==> src/rtl/seq_stage_sequencer.sv <==
// Multi-cycle stage sequencer for the sequential Y86-64 core: stage strobes, architectural PC, status, retire count.
// Optional macro SINGLE_STEP_EN adds a step input and a PAUSE state entered after every PC update.
module seq_stage_sequencer #(
  parameter logic [63:0] RESET_PC    = 64'd0,
  parameter int          MEM_TIMEOUT = 15,
  parameter int          CNT_W       = 32
) (
  input  logic             clk,
  input  logic             rst,
  input  logic             start,
  input  logic [3:0]       icode,
  input  logic             instr_valid,
  input  logic             imem_error,
  input  logic             dmem_error,
  input  logic             mem_ready,
`ifdef SINGLE_STEP_EN
  input  logic             step,
`endif
  input  logic [63:0]      newPC,
  output logic [63:0]      PC,
  output logic             fetch_en,
  output logic             decode_en,
  output logic             execute_en,
  output logic             memory_en,
  output logic             writeback_en,
  output logic             pc_en,
  output logic [2:0]       stat,
  output logic             busy,
  output logic [3:0]       icode_q,
  output logic [CNT_W-1:0] instr_count
);

  localparam logic [3:0] S_IDLE      = 4'd0;
  localparam logic [3:0] S_FETCH     = 4'd1;
  localparam logic [3:0] S_DECODE    = 4'd2;
  localparam logic [3:0] S_EXECUTE   = 4'd3;
  localparam logic [3:0] S_MEMORY    = 4'd4;
  localparam logic [3:0] S_WRITEBACK = 4'd5;
  localparam logic [3:0] S_PCUPD     = 4'd6;
  localparam logic [3:0] S_HALTED    = 4'd7;
  localparam logic [3:0] S_PAUSE     = 4'd8;

  localparam logic [2:0] STAT_AOK = 3'd1;
  localparam logic [2:0] STAT_HLT = 3'd2;
  localparam logic [2:0] STAT_ADR = 3'd3;
  localparam logic [2:0] STAT_INS = 3'd4;

  localparam int                WAIT_W    = (MEM_TIMEOUT < 2) ? 1 : $clog2(MEM_TIMEOUT);
  localparam logic [WAIT_W-1:0] WAIT_LAST = WAIT_W'(MEM_TIMEOUT - 1);

  logic [3:0]        r_state;
  logic [63:0]       r_pc;
  logic [2:0]        r_stat;
  logic [3:0]        r_icode_q;
  logic [CNT_W-1:0]  r_count;
  logic [WAIT_W-1:0] r_wait;

  logic [3:0]        w_state_nxt;
  logic [2:0]        w_stat_nxt;
  logic              w_is_mem;

  // mrmovq, rmmovq, call, ret, pushq and popq touch data memory
  always_comb begin
    case (r_icode_q)
      4'd4, 4'd5, 4'd8, 4'd9, 4'd10, 4'd11: w_is_mem = 1'b1;
      default:                              w_is_mem = 1'b0;
    endcase
  end

  always_comb begin
    w_state_nxt = r_state;
    w_stat_nxt  = r_stat;
    case (r_state)
      S_IDLE: begin
        if (start) w_state_nxt = S_FETCH;
        else       w_state_nxt = S_IDLE;
      end
      S_FETCH: begin
        if (imem_error) begin
          w_stat_nxt  = STAT_ADR;
          w_state_nxt = S_HALTED;
        end else if (!instr_valid) begin
          w_stat_nxt  = STAT_INS;
          w_state_nxt = S_HALTED;
        end else if (icode == 4'd0) begin
          w_stat_nxt  = STAT_HLT;
          w_state_nxt = S_HALTED;
        end else begin
          w_state_nxt = S_DECODE;
        end
      end
      S_DECODE:  w_state_nxt = S_EXECUTE;
      S_EXECUTE: w_state_nxt = w_is_mem ? S_MEMORY : S_WRITEBACK;
      S_MEMORY: begin
        if (mem_ready && dmem_error) begin
          w_stat_nxt  = STAT_ADR;
          w_state_nxt = S_HALTED;
        end else if (mem_ready) begin
          w_state_nxt = S_WRITEBACK;
        end else if (r_wait == WAIT_LAST) begin
          w_stat_nxt  = STAT_ADR;
          w_state_nxt = S_HALTED;
        end else begin
          w_state_nxt = S_MEMORY;
        end
      end
      S_WRITEBACK: w_state_nxt = S_PCUPD;
`ifdef SINGLE_STEP_EN
      S_PCUPD: w_state_nxt = S_PAUSE;
      S_PAUSE: begin
        if (step) w_state_nxt = S_FETCH;
        else      w_state_nxt = S_PAUSE;
      end
`else
      S_PCUPD: w_state_nxt = S_FETCH;
`endif
      S_HALTED: w_state_nxt = S_HALTED;
      default:  w_state_nxt = S_IDLE;
    endcase
  end

  always_ff @(posedge clk or posedge rst) begin
    if (rst) begin
      r_state   <= S_IDLE;
      r_pc      <= RESET_PC;
      r_stat    <= STAT_AOK;
      r_icode_q <= 4'd0;
      r_count   <= '0;
      r_wait    <= '0;
    end else begin
      r_state <= w_state_nxt;
      r_stat  <= w_stat_nxt;
      if (r_state == S_FETCH) r_icode_q <= icode;
      if (r_state == S_PCUPD) begin
        r_pc    <= newPC;
        r_count <= r_count + CNT_W'(1);
      end
      // wait counter only runs while staying in MEMORY; any exit clears it
      if ((r_state == S_MEMORY) && (w_state_nxt == S_MEMORY)) r_wait <= r_wait + WAIT_W'(1);
      else                                                    r_wait <= '0;
    end
  end

  assign PC           = r_pc;
  assign stat         = r_stat;
  assign icode_q      = r_icode_q;
  assign instr_count  = r_count;
  assign fetch_en     = (r_state == S_FETCH);
  assign decode_en    = (r_state == S_DECODE);
  assign execute_en   = (r_state == S_EXECUTE);
  assign memory_en    = (r_state == S_MEMORY);
  assign writeback_en = (r_state == S_WRITEBACK);
  assign pc_en        = (r_state == S_PCUPD);
  assign busy         = (r_state != S_IDLE) && (r_state != S_HALTED);

endmodule

==> config.mk <==
export PLATFORM = asap7
export DESIGN_NAME = seq_stage_sequencer
export DESIGN_NICKNAME = d
export VERILOG_FILES = /design/src/rtl/seq_stage_sequencer.sv
export SDC_FILE = /design/constraint.sdc
export NUM_CORES = 1
export LEC_CHECK = 0
export BUFFER_PORTS_ARGS = -buffer_cell BUFx2_ASAP7_75t_R
export CAP_MARGIN = 20
export CORE_MARGIN = 1.2
export CORE_UTILIZATION = 40
export CORNER = TC
export DETAILED_ROUTE_END_ITERATION = 6
export GPL_TIMING_DRIVEN = 0
export PLACE_DENSITY_LB_ADDON = 0.25
export SYNTH_ARGS = -nofsm -noshare
export SYNTH_HDL_FRONTEND = slang
export SYNTH_SLANG_ARGS = --single-unit
export TNS_END_PERCENT = 1
==> constraint.sdc <==
# times in ps, capacitances in fF
create_clock -name clk -period 1120 [get_ports clk]
set_clock_uncertainty 10 [all_clocks]
set_input_delay 56 -clock clk [delete_from_list [all_inputs] [get_ports clk]]
set_output_delay 56 -clock clk [all_outputs]
set_load 5 [all_outputs]
## Word level (Yosys, flattened, before mapping)

Cells that the tools add are included.

| operators by class | value |
|---|---|
| multiplexer cells | 18 |
| add/sub/neg operators | 2 |
| equality and inequality tests | 19 |
| reduce and logical (&&, ||, !) cells | 9 |

Operators by type and width:

| kind | number |
|---|---|
| $add 32x1->32 const B | 1 |
| $pmux 4 s8 | 1 |
| $eq 4x3->1 const B | 7 |
| $mux 3 | 9 |
| $eq 4x4->1 const B | 5 |
| $eq 4x2->1 const B | 2 |
| $logic_not 4->1 | 2 |
| $ne 4x3->1 const B | 2 |
| $mux 2 | 3 |
| $pmux 3 s2 | 1 |
| $reduce_or 6->1 | 1 |
| $add 4x1->4 const B | 1 |
| $eq 4x1->1 const B | 1 |
| $mux 4 | 1 |
| $reduce_and 4->1 | 1 |
| $reduce_bool 4->1 | 1 |
| $logic_and 1x1->1 | 3 |
| $mux 1 | 3 |
| $ne 3x1->1 const B | 1 |
| $ne 3x2->1 const B | 1 |
| $reduce_bool 2->1 | 1 |

| word-level totals | value |
|---|---|
| register bits after elaboration | 111 |
| bits of input ports | 75 |
| word-level logic and storage cells | 54 |
| output and inout port bits | 110 |

## Logic depth before layout (Yosys ltp)

Gate-level depths: netlist (run 1).

| depth | value |
|---|---|
| depth in word-level cells | 8 |
| gate-level depth with buffers | 6 |
| gate-level depth less buffers | 5 |

## Worst setup path after synthesis (run 1)

OpenSTA, ideal clock, no wires.

| path | value |
|---|---|
| kind | register to register |
| start | reg r_count[1] (netlist: instr_count[1]) |
| end | reg r_count[13] (netlist: instr_count[13]) |
| data arrival time | 282.8 ps |
| cell stages (with the launch flop) | 7 |
| setup time | 27.9 ps |
| path buffers | 2 |
| path slack | 799.3 ps |
| period minus slack after synthesis | 320.7 ps |
| required time | 1,082.1 ps |
| cells stage by stage | DFFASRHQNx1 -> OR5x1 -> BUFx3 -> OR5x1 -> BUFx6f -> OR4x1 -> XNOR2x1 |

| between the ends | value |
|---|---|
| longest elaborated chain between the ends | 1 |

Ends and longest elaborated chain:

| item | RTL line | text |
|---|---|---|
| start, declared | 55 | `logic [CNT_W-1:0] r_count;` |
| start signal, assigned | 136 | `r_count <= r_count + CNT_W'(1);` |
| $add 32x1->32 | 136 |  |

No other way between the ends.
A chain may end at the register's enable or synchronous reset.

## Worst setup path in the final report (run 1)

| path | value |
|---|---|
| start | reg r_state[0] |
| end | out pc_en |

| between the ends | value |
|---|---|
| longest elaborated chain between the ends | 1 |

Ends and longest elaborated chain:

| item | RTL line | text |
|---|---|---|
| start, declared | 51 | `logic [3:0] r_state;` |
| start signal, assigned | 131 | `r_state <= w_state_nxt;` |
| $eq 4x3->1 | 153 | `assign pc_en = (r_state == S_PCUPD);` |
| end, declared | 26 | `output logic pc_en,` |

No other way between the ends.

==> summary.md, run 1 <==
| Metric | Value |
|---|---|
| Outcome | `finished clean` |
| Min-Delay Path Class | `input pin to asynchronous set/reset pin` |
| Sequential share of the synthesized area | `54.5%` |
| Setup TNS | `0 ps` |
| I/O pin total | `185` |
| Antenna Diode Count | `0` |
| Number of buffers added on ports | `184` |
| Crit path time final | `429 ps` |
| Distinct cells, synth | `27` |
| CP Class | `flip-flop to primary output` |
| CTS sink cnt | `110` |
| Area leader, netlist | `DFFASRHQNx1` |
| Slew Viols, Final | `0` |
| CP Max Fanout | `10` |
| DIE AREA | `263 um^2` |
| Dpl ws | `766 ps` |
| Crit start category | `flip-flop` |
| Mapped Cells | `513` |
| Vias in the first global route | `5373` |
| Total wire length | `~1.7 mm` |
| Worst R2R Path Depth | `5` |
| Fmax | `approximately 2300 MHz` |
| IR Drop Worst-Case VDD | `0.00126 V` |
| Clk slew on worst S/H paths | `31 ps` |
| Row Count | `50` |
| Worst EP arrival | `363 ps` |
| Initial detailed-routing violation count | `75` |
| M3 Wirelength | `~770 um` |
| Setup-failing EPs final | `0` |
| CP endpoint | `pc_en` |
| Die height | `16.2 um` |
| Via count | `5632` |
| FILL cells | `1009` |
| Htree depth | `3` |
| Core area | `around 190 um^2` |
| Starting Density | `41.2%` |
| Vias/cell | `6.05` |
| # DRC | `0` |
| Critical path launch point | `r_state[0]$_DFF_PP0_` |
| Pleak | `74.9 nW` |
| Clk Latency, worst-skew pair | `67 ps` |
| CP Capture Type | `primary output` |
| GRT Util Overall | `7.92%` |
| PwrDens | `approximately 5400 nW/um^2` |
| Area Overhead vs Synth | `32.0%` |
| First-pass GRT wire length | `2.70 mm` |
| Top cells by area, synth | `DFFASRHQNx1 (55%), OA21x2 (9.6%), OR2x2 (8.0%)` |
| Share of cells above drive strength 1 | `between 40% and 50%` |
| Setup slack, reg-to-reg | `784 ps` |
| Reg area | `41.7 um^2` |
| Final worst-path cycle share | `a little under two fifths` |
| Reg2reg end | `instr_count[28]$_DFFE_PP0P_` |
| M2 wire length | `683 um` |
| Fin nets | `902` |
| Slew HR | `77.7%` |
| Yosys warning count | `1` |
| Slew @ Worst Pin | `71.4 ps` |
| Final WS setup | `691 ps` |
| Avg Inst Size Synth | `0.149 um^2` |
| Area occupied by multi-input gates | `28.1 um^2` |
| Gpl congestion | `0.529` |
| WL M4 | `between 150 and 200 um` |
| RSZ-0062 raised after global routing | `false` |
| Worst Path Required | `1054 ps` |
| CTS tree | `built` |
| Post-cts sizing count | `0` |
| Cts bufs inserted | `9` |
| Die outline width | `16.2 um` |
| #FFs+latches synth | `between 100 and 150` |
| WL/cell | `1.85 um` |
| Top cell type's share of synthesized area | `between 50% and 60%` |
| Grt total ovfl | `0` |
| DP HPWL | `about 1.4 mm` |
| Root Buffer | `BUFx4` |
| Final ANT Viol Nets | `0` |
| Reg2Reg Launch Point | `instr_count[1]$_DFFE_PP0P_` |
| Post-synthesis cell area | `approximately 77 um^2` |
| Final Hold Fails | `0` |
| Clk buf depth | `2` |
| Drt first pass iters | `4` |
| Max-cap viol count | `0` |
| Largest net degree at the start of global routing | `36` |
## cell type report
class	instances	share of cell area [%]
clock buffer	11	1.18
timing repair buffer	194	14.9
clock inverter	4	0.563
tap	100	2.89
buffer	22	1.67
multi-input combinational	267	27.9
inverter	113	4.92
sequential	110	41.3
tie	110	4.76
## synth_stat cells, drive strengths merged
master     number
NOR2            5
XOR2            2
INV           113
OAI21           6
AO21            2
OA21           72
AO31            1
TIEHI           1
NAND2           8
DFFASRHQN     110
OR4            22
AO32            1
OR2            70
AO22            1
BUF            22
AOI21           2
AND2            4
AOI221          1
XNOR2          29
OR3            15
AND4            1
OR5            14
AND3           10
NAND3           1
## repair_timing
action / 4_1_cts / 5_1_grt
hold endpoints to repair: 25 / 1
setup buffers: 0 / 0
hold buffers: 5 / 2
## worst min-delay path by stage
| stage | startpoint | endpoint | slack [ps] | cells after the start |
|---|---|---|---|---|
| 2_1_floorplan | stat[2]$_DFFE_PP0P_ | stat[2]$_DFFE_PP0P_ | 45 | 1 |
| 3_3_place_gp | stat[2]$_DFFE_PP0P_ | stat[2]$_DFFE_PP0P_ | 47 | 1 |
| 3_5_place_dp | stat[2]$_DFFE_PP0P_ | stat[2]$_DFFE_PP0P_ | 49 | 1 |
| 4_1_cts | imem_error | stat[2]$_DFFE_PP0P_ | 2 | 3 |
| 5_1_grt | rst | PC[30]$_DFFE_PP0P_ | 2 | 3 |
| 6_report | rst | PC[30]$_DFFE_PP0P_ | 4 | 3 |
## per-stage QoR
stage          utilization, %  hold WS, ps  std cells  cell area [um^2]  power [mW]
3_5_place_dp             53.1         49.4        909              98.7       0.490
3_3_place_gp             52.5         47.2        906              97.6       0.487
4_1_cts                  54.2         1.51        929               101       0.549
5_1_grt                  54.3         2.35        931               101       0.566
6_report                 54.3         4.50        931               101       0.545
2_1_floorplan               -         44.9        622              81.3       0.415
## registers in the layout, indices dropped and copies added, names as in the netlist
register     flops
PC              64
icode_q          4
instr_count     32
r_state          3
r_wait           4
stat             3
## layout by cell type, fill, tap and decap left out, types with 6 or more instances in the layout
cell	synthesis	routed
TIEHIx1	1	110
OAI21x1	6	6
AND3x1	10	10
OR2x2	70	70
INVx1	113	112
XNOR2x2	24	24
OR4x1	22	22
OR5x1	14	14
DFFASRHQNx1	110	110
OA21x2	72	72
OR3x1	15	15
NAND2x1	8	8
BUFx4	0	9
BUFx2	20	212
## layer usage
layer	up-vias	GRT usage (%)	share of wire [%]
M1	2120	-	-
M2	3058	18.4	40
M3	363	14.9	45
M4	91	3.28	11
M5	0	2.46	4.7
M6	0	0	0
M7	-	0	0
## logic make-up (layout without fill, tap and decap cells)
family / count (synthesis) / after routing / share of synthesized area, %
AOI/OAI and AO/OA: 86 / 86 / 11.9
other: 1 / 110 / 0.0572
DFF: 110 / 110 / 54.5
buffers and inverters: 135 / 344 / 8.67
xor gates and xnor gates: 31 / 31 / 6.59
and+or+nand+nor: 150 / 150 / 18.2
## power breakdown
part           total, mW  switching (mW)  internal (mW)
registers          0.186          0.0187          0.167
clock network     0.0594          0.0383         0.0211
logic              0.300           0.173          0.126
total              0.545           0.230          0.315
## worst max-delay path, stage by stage, from the launching register on
cell	delay (ps)
DFFASRHQNx1	84
INVx1	37
OR3x1	45
INVx1	17
BUFx2	36
BUFx2	39
BUFx2	35
Note: power is estimated with default switching activity, not from simulation.
==> inputs of run 2 (changes only) <==
clock period = 410 ps   (was 1120 ps; I/O delays follow)
==> summary.md, run 2 (same netlist as run 1, synthesis figures left out) <==
| Metric | Value |
|---|---|
| CTS tree | `built (unchanged)` |
| Area occupied by multi-input gates | `28.1 um^2 (unchanged)` |
| Cell Count, Final, Fillers Out | `1077 (was 931)` |
| Fin nets | `1047 (was 902)` |
| Antenna Diode Count | `0 (unchanged)` |
| Crit start category | `flip-flop (unchanged)` |
| I/O pin total | `185 (unchanged)` |
| GRT Util Overall | `8.90% (was 7.92%)` |
| Die outline width | `16.2 um (unchanged)` |
| Gpl congestion | `0.537 (was 0.529)` |
| Pleak | `85.2 nW (was 74.9 nW)` |
| Post-cts sizing count | `0 (unchanged)` |
| FILL cells | `945 (was 1009)` |
| Area Overhead vs Synth | `45.9% (was 32.0%)` |
| Setup slack, reg-to-reg | `71 ps (was 784 ps)` |
| Final ANT Viol Nets | `0 (unchanged)` |
| Slew HR | `74.9% (was 77.7%)` |
| Slew Viols, Final | `0 (unchanged)` |
| Clk Latency, worst-skew pair | `68 ps (was 67 ps)` |
| Largest register FFs | `64 (unchanged)` |
| IR Drop Worst-Case VDD | `0.00325 V (was 0.00126 V)` |
| Initial detailed-routing violation count | `140 (was 75)` |
| First-pass GRT wire length | `3.07 mm (was 2.70 mm)` |
| Clk slew on worst S/H paths | `30 ps (was 31 ps)` |
| Max-cap viol count | `0 (unchanged)` |
| RSZ-0062 raised after global routing | `false (unchanged)` |
| Min-Delay Path Class | `input pin to asynchronous set/reset pin (unchanged)` |
| M3 usage | `17.7% (was 14.9%)` |
| Row Count | `50 (unchanged)` |
| Vias in the first global route | `6255 (was 5373)` |
| Root Buffer | `BUFx4 (unchanged)` |
| Most frequent cells in the layout | `BUFx2 (356), INVx1 (112), DFFASRHQNx1 (110), TIEHIx1 (110), OA21x2 (72) (was BUFx2 (212), INVx1 (112), DFFASRHQNx1 (110), TIEHIx1 (110), OA21x2 (72))` |
| Clk buf depth | `2 (unchanged)` |
| DIE AREA | `263 um^2 (unchanged)` |
| CP Capture Type | `primary output (unchanged)` |
| Drt first pass iters | `4 (unchanged)` |
| Grt total ovfl | `0 (unchanged)` |
| Starting Density | `41.2% (unchanged)` |
| Htree depth | `3 (unchanged)` |
| Outcome | `finished clean (unchanged)` |
| Crit path time final | `368 ps` |
| CP Class | `flip-flop to primary output (unchanged)` |
| # DRC | `0 (unchanged)` |
| Most common cell after layout, fill and taps aside | `BUFx2 (unchanged)` |
| DP HPWL | `1.32 mm (was 1.35 mm)` |
| Slew @ Worst Pin | `80.2 ps (was 71.4 ps)` |
| M4 Resource Use GR | `2.93% (was 3.28%)` |
| Setup TNS | `0 ps (unchanged)` |
| Largest net degree at the start of global routing | `47 (was 36)` |
| Final worst-path cycle share | `between 80 and 90%` |
| Pwr Total | `1.55 mW (was 0.545 mW)` |
| Global route hottest layer | `M2 (unchanged)` |
| Share of cells above drive strength 1 | `56.4% (was 48.7%)` |
| CTS sink cnt | `110 (unchanged)` |
| Total wire length | `1.92 mm (was 1.72 mm)` |
| Vias/cell | `5.93 (was 6.05)` |
| Worst Path Required | `380 ps (was 1054 ps)` |
| Final Hold Fails | `0 (unchanged)` |
| Placed insts | `908 (was 909)` |
| Die height | `16.2 um (unchanged)` |
| Cts bufs inserted | `9 (unchanged)` |
| Fmax | `2720 MHz` |
| PwrDens | `13900 nW/um^2 (was 5400 nW/um^2)` |
| CP Max Fanout | `10 (unchanged)` |
| Number of buffers added on ports | `184 (unchanged)` |
| Core area | `186 um^2 (unchanged)` |
| Via count | `6384 (was 5632)` |
| Worst EP arrival | `337 ps (was 363 ps)` |
| GR M2 Demand/Resource | `20.1% (was 18.4%)` |
| WL/cell | `1.78 um (was 1.85 um)` |
| Setup-failing EPs final | `0 (unchanged)` |
| Reg area | `41.7 um^2 (unchanged)` |
run 2: timing repair:
action | 4_1_cts | 5_1_grt
setup buffers | 0 | 1
hold buffers | 152 | 0
endpoints found under the hold margin | 115 | 0
endpoints found under the setup margin | 0 | 1
run 2: power by group:
| part | total, mW | leakage, nW | internal (mW) | switching (mW) |
|---|---|---|---|---|
| clock network | 0.183 | 2.46 | 0.0788 | 0.104 |
| logic | 0.863 | 63.6 | 0.372 | 0.491 |
| registers | 0.507 | 19.1 | 0.457 | 0.0502 |
| total | 1.55 | 85.2 | 0.907 | 0.645 |
run 2: routing by layer:
layer	vias up	wire (um)
M7	-	0
M6	0	0
M5	2	82
M4	92	192
M3	421	907
M2	3458	740
M1	2411	-
run 2: path summary, 6_finish.rpt:
| path | end | start | depth (start not counted) |
|---|---|---|---|
| max | pc_en | r_state[2]$_DFF_PP0_ | 5 |
| min | instr_count[30]$_DFFE_PP0P_ | rst | 5 |
| max reg2reg | instr_count[25]$_DFFE_PP0P_ | instr_count[1]$_DFFE_PP0P_ | 6 |
| min reg2reg | PC[60]$_DFFE_PP0P_ | PC[60]$_DFFE_PP0P_ | 2 |
| max in group asynchronous | stat[0]$_DFFE_PP1P_ | rst | 5 |
| min in group clk | r_wait[3]$_DFF_PP0_ | dmem_error | 5 |
run 2: layout make-up:
class | count | area share [%]
Buffer | 22 | 1.52
Clock buffer | 13 | 1.48
Clock inverter | 3 | 0.261
Inverter | 113 | 4.45
Multi-Input combinational cell | 267 | 25.2
Sequential cell | 110 | 37.4
Tap cell | 100 | 2.61
Tie cell | 110 | 4.31
Timing Repair Buffer | 339 | 22.8
run 2: worst max-delay path, cell delays in order, from the launching register on:
cell	delay, ps
DFFASRHQNx1	89
OR3x1	48
INVx1	16
BUFx2	36
BUFx2	40
BUFx2	36
run 2: stage by stage:
| step | util, % | setup WS, ps | hold WS (ps) | cell area [um^2] |
|---|---|---|---|---|
| after floorplan | - | 89.3 | 21.2 | 81.3 |
| after global placement | 52.5 | 72.1 | 39.2 | 97.6 |
| after detailed placement | 53.0 | 73.2 | 28.5 | 98.5 |
| after CTS | 60.0 | 11.5 | 3.08 | 112 |
| after global routing | 60.0 | 23.7 | 1.80 | 112 |
| final | 60.0 | 42.4 | 3.62 | 112 |
==> inputs of run 3 (changes only) <==
clock period = 320 ps   (was 410 ps; I/O delays follow)
==> summary.md, run 3 (same netlist as run 1, synthesis figures left out) <==
| Metric | Value |
|---|---|
| Pleak | `86.6 nW (was 85.2 nW)` |
| Die outline width | `16.2 um (unchanged)` |
| CTS sink cnt | `110 (unchanged)` |
| Largest register FFs | `64 (unchanged)` |
| Fin nets | `1060 (was 1047)` |
| GR M2 Demand/Resource | `20.1% (about the same)` |
| Critical path, cell by cell | `OR5x1 -> OR5x1 -> OR5x1 -> XNOR2x2 (was OR3x1 -> INVx1 -> BUFx2 -> BUFx2 -> BUFx2)` |
| Final WS setup | `2.43 ps (was 42.4 ps)` |
| Die height | `16.2 um (unchanged)` |
| CP dominant cell by count | `OR5x1 (was BUFx2)` |
| Root Buffer | `BUFx4 (unchanged)` |
| Area occupied by multi-input gates | `28.1 um^2 (unchanged)` |
| Crit start category | `flip-flop (unchanged)` |
| Reg area | `41.7 um^2 (unchanged)` |
| Clk buf depth | `2 (unchanged)` |
| Core area | `186 um^2 (unchanged)` |
| Share of cells above drive strength 1 | `57.2% (was 56.4%)` |
| Vias/cell | `5.90 (was 5.93)` |
| Via count | `6431 (was 6384)` |
| Most common cell after layout, fill and taps aside | `BUFx2 (unchanged)` |
| Final Hold Fails | `0 (unchanged)` |
| M4 Resource Use GR | `2.92% (was 2.93%)` |
| Outcome | `finished clean (unchanged)` |
| Crit path time final | `318 ps` |
| Number of buffers added on ports | `184 (unchanged)` |
| Antenna Diode Count | `0 (unchanged)` |
| Area Overhead vs Synth | `47.4% (was 45.9%)` |
| Vias in the first global route | `6300 (was 6255)` |
| # DRC | `0 (unchanged)` |
| DP HPWL | `1.32 mm (unchanged)` |
| Setup-failing EPs final | `0 (unchanged)` |
| Clk Latency, worst-skew pair | `68 ps (about the same)` |
| Worst R2R Path Depth | `4 (was 6)` |
| Most frequent cells in the layout | `BUFx2 (362), DFFASRHQNx1 (110), TIEHIx1 (110), INVx1 (110), OA21x2 (72) (was BUFx2 (356), INVx1 (112), DFFASRHQNx1 (110), TIEHIx1 (110), OA21x2 (72))` |
| Critical path launch point | `instr_count[5]$_DFFE_PP0P_ (was r_state[2]$_DFF_PP0_)` |
| Slowest CP cell | `DFFASRHQNx1 (unchanged)` |
| WL/cell | `1.78 um (about the same)` |
| Crit. path cell count | `4 (was 5)` |
| Slew HR | `74.9% (about the same)` |
| Reg2Reg Launch Point | `instr_count[5]$_DFFE_PP0P_ (was instr_count[1]$_DFFE_PP0P_)` |
| PwrDens | `17800 nW/um^2 (was 13900 nW/um^2)` |
| Htree depth | `3 (unchanged)` |
| I/O pin total | `185 (unchanged)` |
| Final worst-path cycle share | `99.2%` |
| Clk slew on worst S/H paths | `32 ps (was 30 ps)` |
| Drt first pass iters | `4 (unchanged)` |
| Setup TNS | `0 ps (unchanged)` |
| Worst EP arrival | `358 ps (was 337 ps)` |
| Kind of cell adding the most delay to the critical path | `simple AND/OR/NAND/NOR gates (was buffers and inverters)` |
| Worst Path Required | `361 ps (was 380 ps)` |
| Slew @ Worst Pin | `80.2 ps (about the same)` |
| Max-cap viol count | `0 (unchanged)` |
| CTS tree | `built (unchanged)` |
| WP buf/inv | `0 (was 4)` |
| CP Max Fanout | `7 (was 10)` |
| Hold Path Depth | `5` |
| Pwr Total | `2.01 mW (was 1.55 mW)` |
| Largest net degree at the start of global routing | `47 (unchanged)` |
| Hold path startpoint | `newPC[44]` |
| FILL cells | `945 (unchanged)` |
| Final ANT Viol Nets | `0 (unchanged)` |
| Row Count | `50 (unchanged)` |
| Global route hottest layer | `M2 (unchanged)` |
| Fmax | `about 3100 MHz` |
| Cts bufs inserted | `9 (unchanged)` |
| Total wire length | `1.94 mm (was 1.92 mm)` |
| Crit-path max cell delay | `88 ps (was 89 ps)` |
| Slew Viols, Final | `0 (unchanged)` |
| Starting Density | `41.2% (unchanged)` |
| DIE AREA | `263 um^2 (unchanged)` |
| Dpl ws | `-16.8 ps (was 73.2 ps)` |
| IR Drop Worst-Case VDD | `0.00427 V (was 0.00325 V)` |
| CP Class | `flip-flop to flip-flop (was flip-flop to primary output)` |
| Initial detailed-routing violation count | `130 (was 140)` |
| GRT Util Overall | `8.94% (was 8.90%)` |
| RSZ-0062 raised after global routing | `true (was false)` |
| Grt total ovfl | `0 (unchanged)` |
| CP Capture Type | `flip-flop (was primary output)` |
| Min-Delay Path Class | `input pin to flip-flop (was input pin to asynchronous set/reset pin)` |
| Gpl congestion | `0.537 (unchanged)` |
| M3 usage | `17.9% (was 17.7%)` |
| First-pass GRT wire length | `3.08 mm (was 3.07 mm)` |
==> run 3: cell types whose count changed in the layout (fill, tap and decap cells not counted), sizes merged <==
| cell | change |
|---|---|
| BUF | +13 |
==> run 3: metrics by stage <==
step	instance area, um^2	std cells	util [%]	hold WS, ps
2_1_floorplan	81.3	622	-	16.7
3_3_place_gp	97.6	906	52.5	34.7
3_5_place_dp	98.5	908	53.0	24.0
4_1_cts	112	1084	60.4	1.34
5_1_grt	113	1090	60.7	0.179
6_report	113	1090	60.7	5.09
==> run 3: power breakdown <==
part / total (mW) / leakage [nW] / switching (mW) / internal, mW
clock network: 0.233 / 2.46 / 0.133 / 0.101
logic: 1.14 / 65.0 / 0.644 / 0.491
registers: 0.641 / 19.1 / 0.0559 / 0.585
==> run 3: path summary, 6_finish.rpt <==
| path | endpoint | slack, ps |
|---|---|---|
| worst max-delay path | instr_count[26]$_DFFE_PP0P_ | 2 |
| worst min-delay path | PC[44]$_DFFE_PP0P_ | 5 |
| worst max register to register | instr_count[26]$_DFFE_PP0P_ | 2 |
| worst min register to register | PC[60]$_DFFE_PP0P_ | 60 |
| max in group asynchronous | stat[0]$_DFFE_PP1P_ | 232 |
| min in group asynchronous | instr_count[30]$_DFFE_PP0P_ | 17 |
==> run 3: per-layer routing <==
layer,vias to the layer above,wire length (um)
M5,2,86
M7,-,0
M3,414,922
M1,2437,-
M2,3484,740
M6,0,0
M4,94,190
==> run 3: worst reg2reg max path: stages (launching register included) <==
cell and delay (ps):
DFFASRHQNx1 88, OR5x1 55, OR5x1 65, OR5x1 54, XNOR2x2 31
==> run 3: cell type report <==
class	instances	share of cell area (%)
Buffer	21	1.50
Multi-Input combinational cell	267	24.9
Sequential cell	110	37.0
Clock buffer	13	1.46
Tap cell	100	2.59
Inverter	113	4.43
Timing Repair Buffer	353	23.6
Tie cell	110	4.27
Clock inverter	3	0.259
==> run 3: timing repair <==
action,4_1_cts,5_1_grt
hold buffers,156,5
pin swaps,2,2
gates resized for setup,3,5
setup buffers,5,1
setup endpoints to repair,13,10
cloned,0,0
endpoints found under the hold margin,187,5
